`src/rtl/ram_pack_pkg.sv`:
```
// rtl/ram_pack_pkg.sv - shared types and width helpers for the RAM byte-packing engine
//
// Purpose: one-hot FSM state encoding, default geometry constants and the
//          address-width helper used by ram_pack_fsm and its RAMs.
// Ports:   none (package).

package ram_pack_pkg;

  // One-hot state encoding
  typedef enum logic [3:0] {
    ST_IDLE   = 4'b0001,
    ST_READ   = 4'b0010,
    ST_WRITE  = 4'b0100,
    ST_FINISH = 4'b1000
  } state_e;

  localparam int DEF_IN_WIDTH  = 8;
  localparam int DEF_PACK      = 2;
  localparam int DEF_IN_DEPTH  = 32;
  localparam int DEF_OUT_DEPTH = DEF_IN_DEPTH / DEF_PACK;

  // Address width for a given depth; never returns 0 so degenerate
  // single-entry memories still get a legal 1-bit address.
  function automatic int addr_bits(input int depth);
    return (depth > 1) ? $clog2(depth) : 1;
  endfunction

endpackage

```
`src/rtl/ram_dp_async_read.sv`:
```
// rtl/ram_dp_async_read.sv - dual-port RAM, synchronous write, asynchronous read
//
// Purpose: simple-dual-port storage; write on clk rising edge, combinational
//          read. A write becomes visible on the read port after the edge.
// Ports:
//   clk      in   clock
//   we       in   write enable
//   addr_wr  in   write address
//   data_wr  in   write data
//   addr_rd  in   read address
//   data_rd  out  read data (combinational from addr_rd)

module ram_dp_async_read
  import ram_pack_pkg::*;
#(
  parameter  int WIDTH = 8,
  parameter  int DEPTH = 32,
  localparam int AW    = addr_bits(DEPTH)
) (
  input  logic             clk,
  input  logic             we,
  input  logic [AW-1:0]    addr_wr,
  input  logic [WIDTH-1:0] data_wr,
  input  logic [AW-1:0]    addr_rd,
  output logic [WIDTH-1:0] data_rd
);

  logic [WIDTH-1:0] mem [DEPTH];

  always_ff @(posedge clk) begin
    if (we) begin
      mem[addr_wr] <= data_wr;
    end
  end

  assign data_rd = mem[addr_rd];

endmodule

```
`src/rtl/ram_pack_fsm.sv`:
```
// rtl/ram_pack_fsm.sv - packs PACK input RAM entries per output RAM word
//
// Purpose: host fills the input RAM; on an accepted start the FSM reads PACK
//          consecutive entries per word, assembles them LSB- or MSB-first and
//          writes len words into the output RAM. Optional running XOR
//          checksum of captured entries when RAM_PACK_CKSUM_EN is defined.
// Ports:
//   clk, rst_n       clock, asynchronous active-low reset
//   ram_in_we        host write enable, input RAM
//   ram_in_addr_wr   host write address, input RAM
//   ram_in_data_wr   host write data, input RAM
//   ram_out_addr_rd  host read address, output RAM
//   ram_out_data_rd  output RAM read data (combinational)
//   start            single-cycle run request
//   len              words to produce (1..OUT_DEPTH), sampled on accepted start
//   msb_first        byte order, sampled on accepted start
//   busy             run in progress
//   done             one-cycle pulse at run end
//   error            one-cycle pulse after a rejected start
//   checksum         XOR of captured entries (RAM_PACK_CKSUM_EN only)

module ram_pack_fsm
  import ram_pack_pkg::*;
#(
  parameter  int IN_WIDTH  = DEF_IN_WIDTH,
  parameter  int PACK      = DEF_PACK,
  parameter  int IN_DEPTH  = DEF_IN_DEPTH,
  localparam int OUT_DEPTH = IN_DEPTH / PACK,
  localparam int AI        = addr_bits(IN_DEPTH),
  localparam int AO        = addr_bits(OUT_DEPTH),
  localparam int OW        = PACK * IN_WIDTH
) (
  input  logic                clk,
  input  logic                rst_n,
  input  logic                ram_in_we,
  input  logic [AI-1:0]       ram_in_addr_wr,
  input  logic [IN_WIDTH-1:0] ram_in_data_wr,
  input  logic [AO-1:0]       ram_out_addr_rd,
  output logic [OW-1:0]       ram_out_data_rd,
  input  logic                start,
  input  logic [AO:0]         len,
  input  logic                msb_first,
  output logic                busy,
  output logic                done,
  output logic                error
`ifdef RAM_PACK_CKSUM_EN
  ,
  output logic [IN_WIDTH-1:0] checksum
`endif
);

  localparam int            BW          = addr_bits(PACK);
  localparam logic [BW-1:0] PACK_LAST   = BW'(PACK - 1);
  localparam logic [AO:0]   OUT_DEPTH_L = (AO + 1)'(OUT_DEPTH);
  localparam logic [AO:0]   LEN_ONE     = (AO + 1)'(1);

  state_e        state_q, state_d;
  logic [AI-1:0] rd_ptr_q, rd_ptr_d;
  logic [AO-1:0] wr_ptr_q, wr_ptr_d;
  logic [BW-1:0] byte_cnt_q, byte_cnt_d;
  logic [AO:0]   len_q, len_d;
  logic          msb_q, msb_d;
  logic [OW-1:0] asm_q, asm_d;
  logic          done_q, done_d;
  logic          error_q, error_d;
`ifdef RAM_PACK_CKSUM_EN
  logic [IN_WIDTH-1:0] cksum_q, cksum_d;
`endif

  logic [IN_WIDTH-1:0] in_rd_data;
  logic                len_ok;
  logic                last_word;
  int                  sel;

  ram_dp_async_read #(
    .WIDTH (IN_WIDTH),
    .DEPTH (IN_DEPTH)
  ) u_ram_in (
    .clk     (clk),
    .we      (ram_in_we),
    .addr_wr (ram_in_addr_wr),
    .data_wr (ram_in_data_wr),
    .addr_rd (rd_ptr_q),
    .data_rd (in_rd_data)
  );

  ram_dp_async_read #(
    .WIDTH (OW),
    .DEPTH (OUT_DEPTH)
  ) u_ram_out (
    .clk     (clk),
    .we      (state_q == ST_WRITE),
    .addr_wr (wr_ptr_q),
    .data_wr (asm_q),
    .addr_rd (ram_out_addr_rd),
    .data_rd (ram_out_data_rd)
  );

  always_comb begin
    state_d    = state_q;
    rd_ptr_d   = rd_ptr_q;
    wr_ptr_d   = wr_ptr_q;
    byte_cnt_d = byte_cnt_q;
    len_d      = len_q;
    msb_d      = msb_q;
    asm_d      = asm_q;
    done_d     = 1'b0;
    error_d    = 1'b0;
`ifdef RAM_PACK_CKSUM_EN
    cksum_d    = cksum_q;
`endif

    len_ok    = (len != '0) && (len <= OUT_DEPTH_L);
    last_word = ({1'b0, wr_ptr_q} == (len_q - LEN_ONE));
    // Slot of the current entry inside the assembled word
    sel       = msb_q ? (PACK - 1 - int'(byte_cnt_q)) : int'(byte_cnt_q);

    unique case (state_q)
      ST_IDLE: begin
        if (start) begin
          if (len_ok) begin
            len_d      = len;
            msb_d      = msb_first;
            rd_ptr_d   = '0;
            wr_ptr_d   = '0;
            byte_cnt_d = '0;
`ifdef RAM_PACK_CKSUM_EN
            cksum_d    = '0;
`endif
            state_d    = ST_READ;
          end else begin
            error_d = 1'b1;
          end
        end
      end
      ST_READ: begin
        for (int k = 0; k < PACK; k++) begin
          if (k == sel) begin
            asm_d[k*IN_WIDTH +: IN_WIDTH] = in_rd_data;
          end
        end
`ifdef RAM_PACK_CKSUM_EN
        cksum_d    = cksum_q ^ in_rd_data;
`endif
        rd_ptr_d   = rd_ptr_q + AI'(1);
        byte_cnt_d = byte_cnt_q + BW'(1);
        if (byte_cnt_q == PACK_LAST) begin
          state_d = ST_WRITE;
        end
      end
      ST_WRITE: begin
        // The output RAM write itself is driven from state_q this cycle
        if (last_word) begin
          done_d  = 1'b1;
          state_d = ST_FINISH;
        end else begin
          wr_ptr_d   = wr_ptr_q + AO'(1);
          byte_cnt_d = '0;
          state_d    = ST_READ;
        end
      end
      ST_FINISH: begin
        state_d = ST_IDLE;
      end
      default: begin
        state_d = ST_IDLE;
      end
    endcase
  end

  always_ff @(posedge clk or negedge rst_n) begin
    if (!rst_n) begin
      state_q    <= ST_IDLE;
      rd_ptr_q   <= '0;
      wr_ptr_q   <= '0;
      byte_cnt_q <= '0;
      len_q      <= '0;
      msb_q      <= 1'b0;
      asm_q      <= '0;
      done_q     <= 1'b0;
      error_q    <= 1'b0;
`ifdef RAM_PACK_CKSUM_EN
      cksum_q    <= '0;
`endif
    end else begin
      state_q    <= state_d;
      rd_ptr_q   <= rd_ptr_d;
      wr_ptr_q   <= wr_ptr_d;
      byte_cnt_q <= byte_cnt_d;
      len_q      <= len_d;
      msb_q      <= msb_d;
      asm_q      <= asm_d;
      done_q     <= done_d;
      error_q    <= error_d;
`ifdef RAM_PACK_CKSUM_EN
      cksum_q    <= cksum_d;
`endif
    end
  end

  assign busy  = (state_q != ST_IDLE);
  assign done  = done_q;
  assign error = error_q;
`ifdef RAM_PACK_CKSUM_EN
  assign checksum = cksum_q;
`endif

endmodule

```
`config.mk`:
```
export PLATFORM = ihp-sg13g2
export DESIGN_NAME = ram_pack_fsm
export DESIGN_NICKNAME = d
export VERILOG_FILES = /design/src/rtl/ram_pack_pkg.sv /design/src/rtl/ram_dp_async_read.sv /design/src/rtl/ram_pack_fsm.sv
export SDC_FILE = /design/constraint.sdc
export NUM_CORES = 1
export LEC_CHECK = 0
export BUFFER_PORTS_ARGS = -buffer_cell sg13g2_buf_1
export CAP_MARGIN = 15
export CORE_UTILIZATION = 40
export CTS_BUF_LIST = sg13g2_buf_8
export DETAILED_ROUTE_END_ITERATION = 8
export PLACE_DENSITY = 0.68
export REMOVE_ABC_BUFFERS = 1
export SKIP_CTS_REPAIR_TIMING = 1
export SLEW_MARGIN = 5
export SYNTH_ARGS = -nofsm -noshare
export SYNTH_HDL_FRONTEND = slang
export SYNTH_SLANG_ARGS = --single-unit
export TNS_END_PERCENT = 20
```
`constraint.sdc`:
```
create_clock -name clk -period 1.4 [get_ports clk]
set_input_delay 0.14 -clock clk [delete_from_list [all_inputs] [get_ports clk]]
set_output_delay 0.14 -clock clk [all_outputs]
set_load 0.005 [all_outputs]
```
==> flow_summary.ini, run 1 <==
[global_route]
gr-usage-metal2_pct = 17.4
grt_max_degree = 17
grt_pass1_wl_um = 123000
grt_pass1_vias = 16700
use_metal3_pct = 12.2
grt_antenna_before_repair = 1
grt_usage_pct = 7.29
top_usage_layer = Metal2
use_metal4_pct = 0.0404
grt_overflow_total = 0

[clocking]
clock_path_buffers = 3
cts_max_level = 4
tritoncts = built
clk_latency_ns = 0.37
cts_sinks = 550
numCtsBuffers = 86
cts.clk_slew.worst_paths_ns = 0.03
cts-root-buf = buf_8

[sta]
finalMaxSlewViolations = 0
setup_tns_ns = -0.00274
final-setup-viol-count = 1
fin_crit_ns = 1.40
fmax_mhz = 713
clock_skew_ns = 0.0118
worstMarginPinSlew_ns = 0.359
rsz0062_at_grt = yes
hold_viol_final = 0
drv_fanout = 1
whs_ns = 0.0548
min_period_over_period_pct = 100
layout_setup_ws_ns = -0.00274
slew-limit-headroom_pct = 85.7

[place]
placed_cells = 2395
placed_area_um2 = 52200
globalplace.congestion = 0.458
dp_hpwl_um = 60900
io_buffers = 45

[route]
first_iter_violations = 483
vias_per_cell = 6.05
postRouteAntennaNets = 0
wl_um = 81600
metal4WireLength_um = 824
firstDrtPassIters = 5
drt-metal2-wl_um = 44000
wl_metal3_um = 36800
vias = 15100
drc_errors = 0
wl_per_cell_um = 32.6

[synthesis]
synth_most_common_cell = dfrbpq_1
yosysTopAreaCellShare_pct = 56.3
yosys-top-cells-count = dfrbpq_1, mux2_1, mux4_1
ys_types = 39
synth_top_flop_cell = dfrbpq_1
synth_area_leaders = dfrbpq_1, mux2_1, mux4_1
ys_ff_latch = 550
ys_warn_count = 1
synth.avg_cell_area_um2 = 27.1
syn_area_um2 = 47800
yosys.area.top_type = dfrbpq_1
syn_inst = 1763
ys_seq_area_share_pct = 56.3

[setup_path]
cp-endpoint = u_ram_out.mem[0][8]$_DFFE_PP_
reg2reg_depth = 8
r2r-end = u_ram_out.mem[0][8]$_DFFE_PP_
r2r-start = state_q[0]$_DFFE_PN1P_
end_kind = register
crit_path_start_kind = register
crit_cells = 8
crit_fanout = 7
worstSetupPathType = reg -> reg
cp_num_buf_inv = 3
worstPathRequired_ns = 1.64
arrival_ns = 1.65
critPathTopFamily = simple AND/OR/NAND/NOR gates
worst_path_most_repeated_cell = buf_8
slowest_delay_ns = 0.22
worst_path_max_delay_cell = or2_2
r2r_setup_slack_ns = -0.003
startpoint = state_q[0]$_DFFE_PN1P_
cp_cell_sequence = nor2b_2 -> nand2_2 -> or2_2 -> buf_8 -> nor3_2 -> buf_2 -> buf_8 -> mux2_1

[floorplanning]
tapCellCount = 0
row_count = 91
io-pin-count = 46
dieArea_um2 = 145000
fp.dieH_um = 381
start_util_pct = 40.3
die_width_um = 381
core_area_um2 = 119000

[run_status]
outcome = finished, violations left
violations = max-fanout violations, negative setup slack

[final_layout]
antenna_cells = 0
final-instance-count-excl-fill = 2504
final_area_um2 = 54900
final_core_util_pct = 46.3
area_delta_synth_final_pct = 14.9
nNetsFinal = 2521
drive_gt1_share_pct = 13.0

[power]
power.leakage_nw = 4360
vdd_drop_max_mv = 6.23
powerDensity_nw_per_um2 = 693

[run]
cap_violations = 0

[hold_path]
holdCritPathClass = in -> reg
how the worst min path moves through the flow:
stage	start	cells past startpoint	slack, ns	end
after floorplan	rst_n	0	0.24	asm_q[0]$_DFFE_PN0P_
after global placement	u_ram_in.mem[5][0]$_DFFE_PP_	1	0.31	u_ram_in.mem[5][0]$_DFFE_PP_
final	msb_first	2	0.05	msb_q$_DFFE_PN0P_
after CTS	len[3]	3	-0.1	len_q[3]$_DFFE_PN0P_
after detailed placement	u_ram_in.mem[10][1]$_DFFE_PP_	1	0.31	u_ram_in.mem[10][1]$_DFFE_PP_
after global routing	msb_first	2	0.02	msb_q$_DFFE_PN0P_
per-layer routing:
metal	up-vias	share of wire, %
Metal1	7930	-
Metal2	7065	54
Metal3	149	45
Metal4	2	1.0
Metal5	-	0.0025
sequential cells by signal, summed over array words and instances, names as in the netlist:
signal         cells
u_ram_out.mem    256
len_q              5
asm_q             16
u_ram_in.mem     256
byte_cnt_q         1
state_q            4
error              1
wr_ptr_q           4
rd_ptr_q           5
done               1
msb_q              1
layout by cell type (no fill, tap or decap), types with 31 or more instances in the layout:
cell type  instances
mux4_1           122
nand2b_1          34
buf_8            145
tiehi            512
mux2_2            31
dfrbpq_1         547
buf_2             69
buf_1            186
mux2_1           523
nor2_1            59
o21ai_1           41
cell type report:
cell class,count,area [um2]
clock buffer,97,2290
timing repair buffer,348,4110
clock inverter,1,7.26
tie,512,3720
sequential,550,26900
multi-input combinational,992,17900
inverter,4,21.8
fill,6483,63800
metrics by stage:
stage          setup slack [ns]  power (mW)
3_3_place_gp            -0.0441        28.9
6_report               -0.00274        38.1
2_1_floorplan             -1.32        27.5
5_1_grt                 -0.0567        39.3
3_5_place_dp            -0.0887        29.1
4_1_cts                  -0.112        38.0
cells by family after synthesis:
family	synth area share [%]
flops	56.3
mux	30.9
buf+inv	6.39
other cells	0.0152
xor+xnor	0.182
compound gates	2.09
simple gates	4.12
where the power goes:
part / switching (mW) / internal, mW
logic: 1.91 / 2.54
clock network: 3.95 / 5.09
registers: 0.969 / 23.6
Note: power is estimated with default switching activity, not from simulation.
==> run 2: changes to the inputs <==
- BUFFER_PORTS_ARGS: -buffer_cell sg13g2_buf_1 -> unset
- DONT_BUFFER_PORTS: unset -> 1
- PLACE_DENSITY: 0.68 -> 0.67
==> flow_summary.ini, run 2 (synthesis results as in run 1) <==
[run_status]
outcome = finished, violations left
violations = max-fanout violations

[sta]
final-setup-viol-count = 0
drv_fanout = 10
layout_setup_ws_ns = 0.0103
finalMaxSlewViolations = 0
slew-limit-headroom_pct = 64.3
whs_ns = 0.147
setup_tns_ns = 0
clock_skew_ns = 0.0107
hold_viol_final = 0
fmax_mhz = 720
fin_crit_ns = 1.39
min_period_over_period_pct = 99.3
rsz0062_at_grt = yes
worstMarginPinSlew_ns = 0.894

[clocking]
clock_path_buffers = 3
numCtsBuffers = 86
cts_max_level = 4
cts-root-buf = buf_8
tritoncts = built
clk_latency_ns = 0.36
cts_sinks = 550
cts.clk_slew.worst_paths_ns = 0.04

[setup_path]
cp_cell_sequence = buf_8 -> buf_1 -> buf_8 -> mux4_1 -> mux2_1 -> a221oi_1 -> nor2_1 -> mux2_1
crit_path_start_kind = register
startpoint = rd_ptr_q[0]$_DFFE_PN0P_
critPathTopFamily = multiplexers
end_kind = register
worstSetupPathType = reg -> reg
r2r-start = rd_ptr_q[0]$_DFFE_PN0P_
cp_num_buf_inv = 3
worst_path_max_delay_cell = mux4_1
slowest_delay_ns = 0.23
arrival_ns = 1.63
crit_fanout = 8
worstPathRequired_ns = 1.64

[place]
post-place-ws_ns = -0.0326
dp_hpwl_um = 58200
placed_area_um2 = 51100
placed_cells = 2262
globalplace.congestion = 0.479
io_buffers = 0

[floorplanning]
core_area_um2 = 119000
tapCellCount = 0
io-pin-count = 46
dieArea_um2 = 145000
row_count = 91
fp.dieH_um = 381
die_width_um = 381
start_util_pct = 40.3

[route]
vias = 14600
wl_um = 82100
firstDrtPassIters = 5
drc_errors = 0
wl_per_cell_um = 34.4
postRouteAntennaNets = 0
vias_per_cell = 6.11
first_iter_violations = 632

[global_route]
grt_antenna_before_repair = 0
grt_pass1_vias = 16100
grt_max_degree = 65
grt_usage_pct = 7.34
grt_pass1_wl_um = 124000
grt_overflow_total = 0

[power]
intPower_mw = 31.2
swShare_pct = 18.0
clkPwrFrac_pct = 23.8
vdd_drop_max_mv = 6.65
power_frac_seq_pct = 64.4
comb_power_share_pct = 11.7
finalPower_mw = 38.0
power.leakage_nw = 4410
powerDensity_nw_per_um2 = 703
p_sw_mw = 6.86

[final_layout]
nNetsFinal = 2405
drive_gt1_share_pct = 11.7
reg_top3 = u_ram_in.mem x256, u_ram_out.mem x256, asm_q x16
antenna_cells = 0
most-common-layout-cells = dfrbpq_1, mux2_1, tiehi
final_area_um2 = 54100
final_common_cell = dfrbpq_1
final-instance-count-excl-fill = 2388
final_core_util_pct = 45.5
area_delta_synth_final_pct = 13.1

[run]
cap_violations = 0

[hold_path]
holdCritPathClass = in -> reg
worstHoldStart = ram_in_addr_wr[2]
[run 2: changes by cell type in the layout (fill, tap and decap cells not counted), sizes merged]
cell and change:
dlygate4sd3 +13, buf -129
[run 2: power by group through the flow]
stage / combinational, mW / sequential (mW) / clock, mW
after global routing: 4.85 / 24.7 / 9.74
after global placement: 4.10 / 24.7 / 0
after floorplan: 2.77 / 24.7 / 0
after detailed placement: 4.21 / 24.7 / 0
after CTS: 4.24 / 24.5 / 9.17
final: 4.47 / 24.5 / 9.06
[run 2: layout make-up]
type                       instances  area (um2)
clock buffer                      97        2290
inverter                           4        21.8
tie                              512        3720
multi-input combinational        992       17800
clock inverter                     1        7.26
fill                            6490       64600
timing repair buffer             232        3250
sequential                       550       26900
[run 2: per-layer routing]
layer | up-vias | GRT usage (%) | wire [um]
Metal4 | 2 | 0.133 | 784
Metal1 | 7667 | - | -
Metal3 | 124 | 12.6 | 37500
Metal5 | - | 0 | 0
Metal2 | 6795 | 17.0 | 43800
[run 2: worst register-to-register path, delay by kind of cell (launching register included)]
| family | cells | stage delay, ns |
|---|---|---|
| mux | 3 | 0.52 |
| buf+inv | 3 | 0.28 |
| compound gates | 1 | 0.19 |
| flops | 1 | 0.19 |
| simple gates | 1 | 0.10 |
[run 2: final timing paths]
kind / end / cells after the start / slack (ns)
worst min-delay path: u_ram_in.mem[0][5]$_DFFE_PP_ / 3 / 0.15
worst max-delay path: asm_q[10]$_DFFE_PN0P_ / 8 / 0.01
worst min register to register: u_ram_in.mem[26][1]$_DFFE_PP_ / 1 / 0.31
min in group asynchronous: error$_DFF_PN0_ / 2 / 0.44
worst max register to register: asm_q[10]$_DFFE_PN0P_ / 8 / 0.01
max in group asynchronous: asm_q[9]$_DFFE_PN0P_ / 2 / 0.92
==> run 3: changes to the inputs <==
- clock period: 1.4 -> 1.6 ns (I/O delays scaled with it)
==> flow_summary.ini, run 3 (synthesis results as in run 1) <==
[final_layout]
area_delta_synth_final_pct = 11.0
nNetsFinal = 2370
final-seq-area_um2 = 26900
multi_input_area_um2 = 17800
most-common-layout-cells = dfrbpq_1, mux2_1, tiehi
final_area_um2 = 53100
reg_top3 = u_ram_in.mem x256, u_ram_out.mem x256, asm_q x16
drive_gt1_share_pct = 10.2
antenna_cells = 0
final_common_cell = dfrbpq_1
fill_cells = 6567

[power]
vdd_drop_max_mv = 12.0
finalPower_mw = 33.1
power.leakage_nw = 4440
powerDensity_nw_per_um2 = 623

[sta]
fmax_mhz = 651
final-setup-viol-count = 0
min_period_over_period_pct = 96.0
drv_fanout = 10
slew-limit-headroom_pct = 67.1
clock_skew_ns = 0.0126
rsz0062_at_grt = yes
fin_crit_ns = 1.54
finalMaxSlewViolations = 0
setup_tns_ns = 0
hold_viol_final = 0
worstMarginPinSlew_ns = 0.825

[place]
globalplace.congestion = 0.460
dp_hpwl_um = 56500
placed_area_um2 = 50200
io_buffers = 0

[setup_path]
r2r-end = asm_q[3]$_DFFE_PN0P_
arrival_ns = 1.77
end_kind = register
crit_path_start_kind = register
r2r_setup_slack_ns = 0.06
startpoint = rd_ptr_q[1]$_DFFE_PN0P_
crit_fanout = 8
cp-endpoint = asm_q[3]$_DFFE_PN0P_
worstPathRequired_ns = 1.83
reg2reg_depth = 9
worstSetupPathType = reg -> reg
r2r-start = rd_ptr_q[1]$_DFFE_PN0P_

[clocking]
clk_latency_ns = 0.36
cts-root-buf = buf_8
cts.clk_slew.worst_paths_ns = 0.04
tritoncts = built
numCtsBuffers = 86
cts_max_level = 4
cts_sinks = 550
clock_path_buffers = 3

[hold_path]
holdCritPathClass = in -> reg

[global_route]
grt_overflow_total = 0
grt_usage_pct = 7.15
grt_pass1_wl_um = 121000
grt_antenna_before_repair = 0
grt_max_degree = 65
grt_pass1_vias = 15900

[floorplanning]
io-pin-count = 46
dieArea_um2 = 145000
core_area_um2 = 119000
start_util_pct = 40.3
tapCellCount = 0
die_width_um = 381
row_count = 91
fp.dieH_um = 381

[route]
postRouteAntennaNets = 0
wl_metal3_um = 36500
vias_per_cell = 6.12
firstDrtPassIters = 4
first_iter_violations = 625
wl_um = 80000
vias = 14400
drt-metal2-wl_um = 42700
metal4WireLength_um = 850
wl_per_cell_um = 34.0
drc_errors = 0

[run_status]
outcome = finished, violations left
violations = max-fanout violations

[run]
cap_violations = 0
run 3: changes by cell type in the layout (fill, tap and decap cells not counted), sizes merged:
cell and delta:
buf -34, dlygate4sd3 -1
run 3: worst max-delay path, stage by stage (launching register included):
cell and delay, ns:
dfrbpq_1 0.22, buf_8 0.11, buf_2 0.15, buf_2 0.14, mux2_1 0.17, nor2_1 0.06
a221oi_1 0.06, a221oi_1 0.25, nor2_2 0.12, mux2_1 0.12
run 3: final cells by class:
class | count | share of cell area, %
Clock buffer | 97 | 4.31
Clock inverter | 1 | 0.0137
Inverter | 4 | 0.0410
Multi-Input combinational cell | 992 | 33.6
Sequential cell | 550 | 50.8
Tie cell | 512 | 7.00
Timing Repair Buffer | 197 | 4.29
run 3: where the power goes:
| part | switching (mW) | internal, mW |
|---|---|---|
| Sequential | 0.751 | 20.6 |
| Combinational | 1.70 | 2.06 |
| Clock | 3.48 | 4.45 |
| Total | 5.93 | 27.1 |
run 3: how the worst min path moves through the flow:
stage | slack (ns) | start | cells after the start | end
finish | 0.03 | len[1] | 3 | error$_DFF_PN0_
global route | 0.003 | len[1] | 3 | error$_DFF_PN0_
CTS | -0.15 | len[3] | 2 | len_q[3]$_DFFE_PN0P_
detailed placement | 0.27 | len[3] | 2 | len_q[3]$_DFFE_PN0P_
global placement | 0.27 | len[3] | 2 | len_q[3]$_DFFE_PN0P_
floorplan | 0.26 | rst_n | 0 | asm_q[0]$_DFFE_PN0P_
run 3: per-layer routing:
| layer | up-vias | GRT usage, % | part of all wire (%) |
|---|---|---|---|
| Metal1 | 7583 | - | - |
| Metal2 | 6665 | 16.7 | 53 |
| Metal3 | 149 | 12.2 | 46 |
| Metal4 | 0 | 0.0317 | 1.1 |
| Metal5 | - | 0 | 0 |
run 3: stage by stage:
| stage | worst slack, ns | hold WS [ns] | utilization (%) | std cells |
|---|---|---|---|---|
| detailed placement | 0.0526 | 0.269 | 42.3 | 2229 |
| floorplan | -1.12 | 0.256 | - | 2058 |
| CTS | 0.0440 | -0.146 | 44.3 | 2327 |
| finish | 0.0642 | 0.0332 | 44.7 | 2353 |
| global route | -0.0179 | 0.00310 | 44.7 | 2353 |
| global placement | 0.0569 | 0.269 | 42.3 | 2229 |
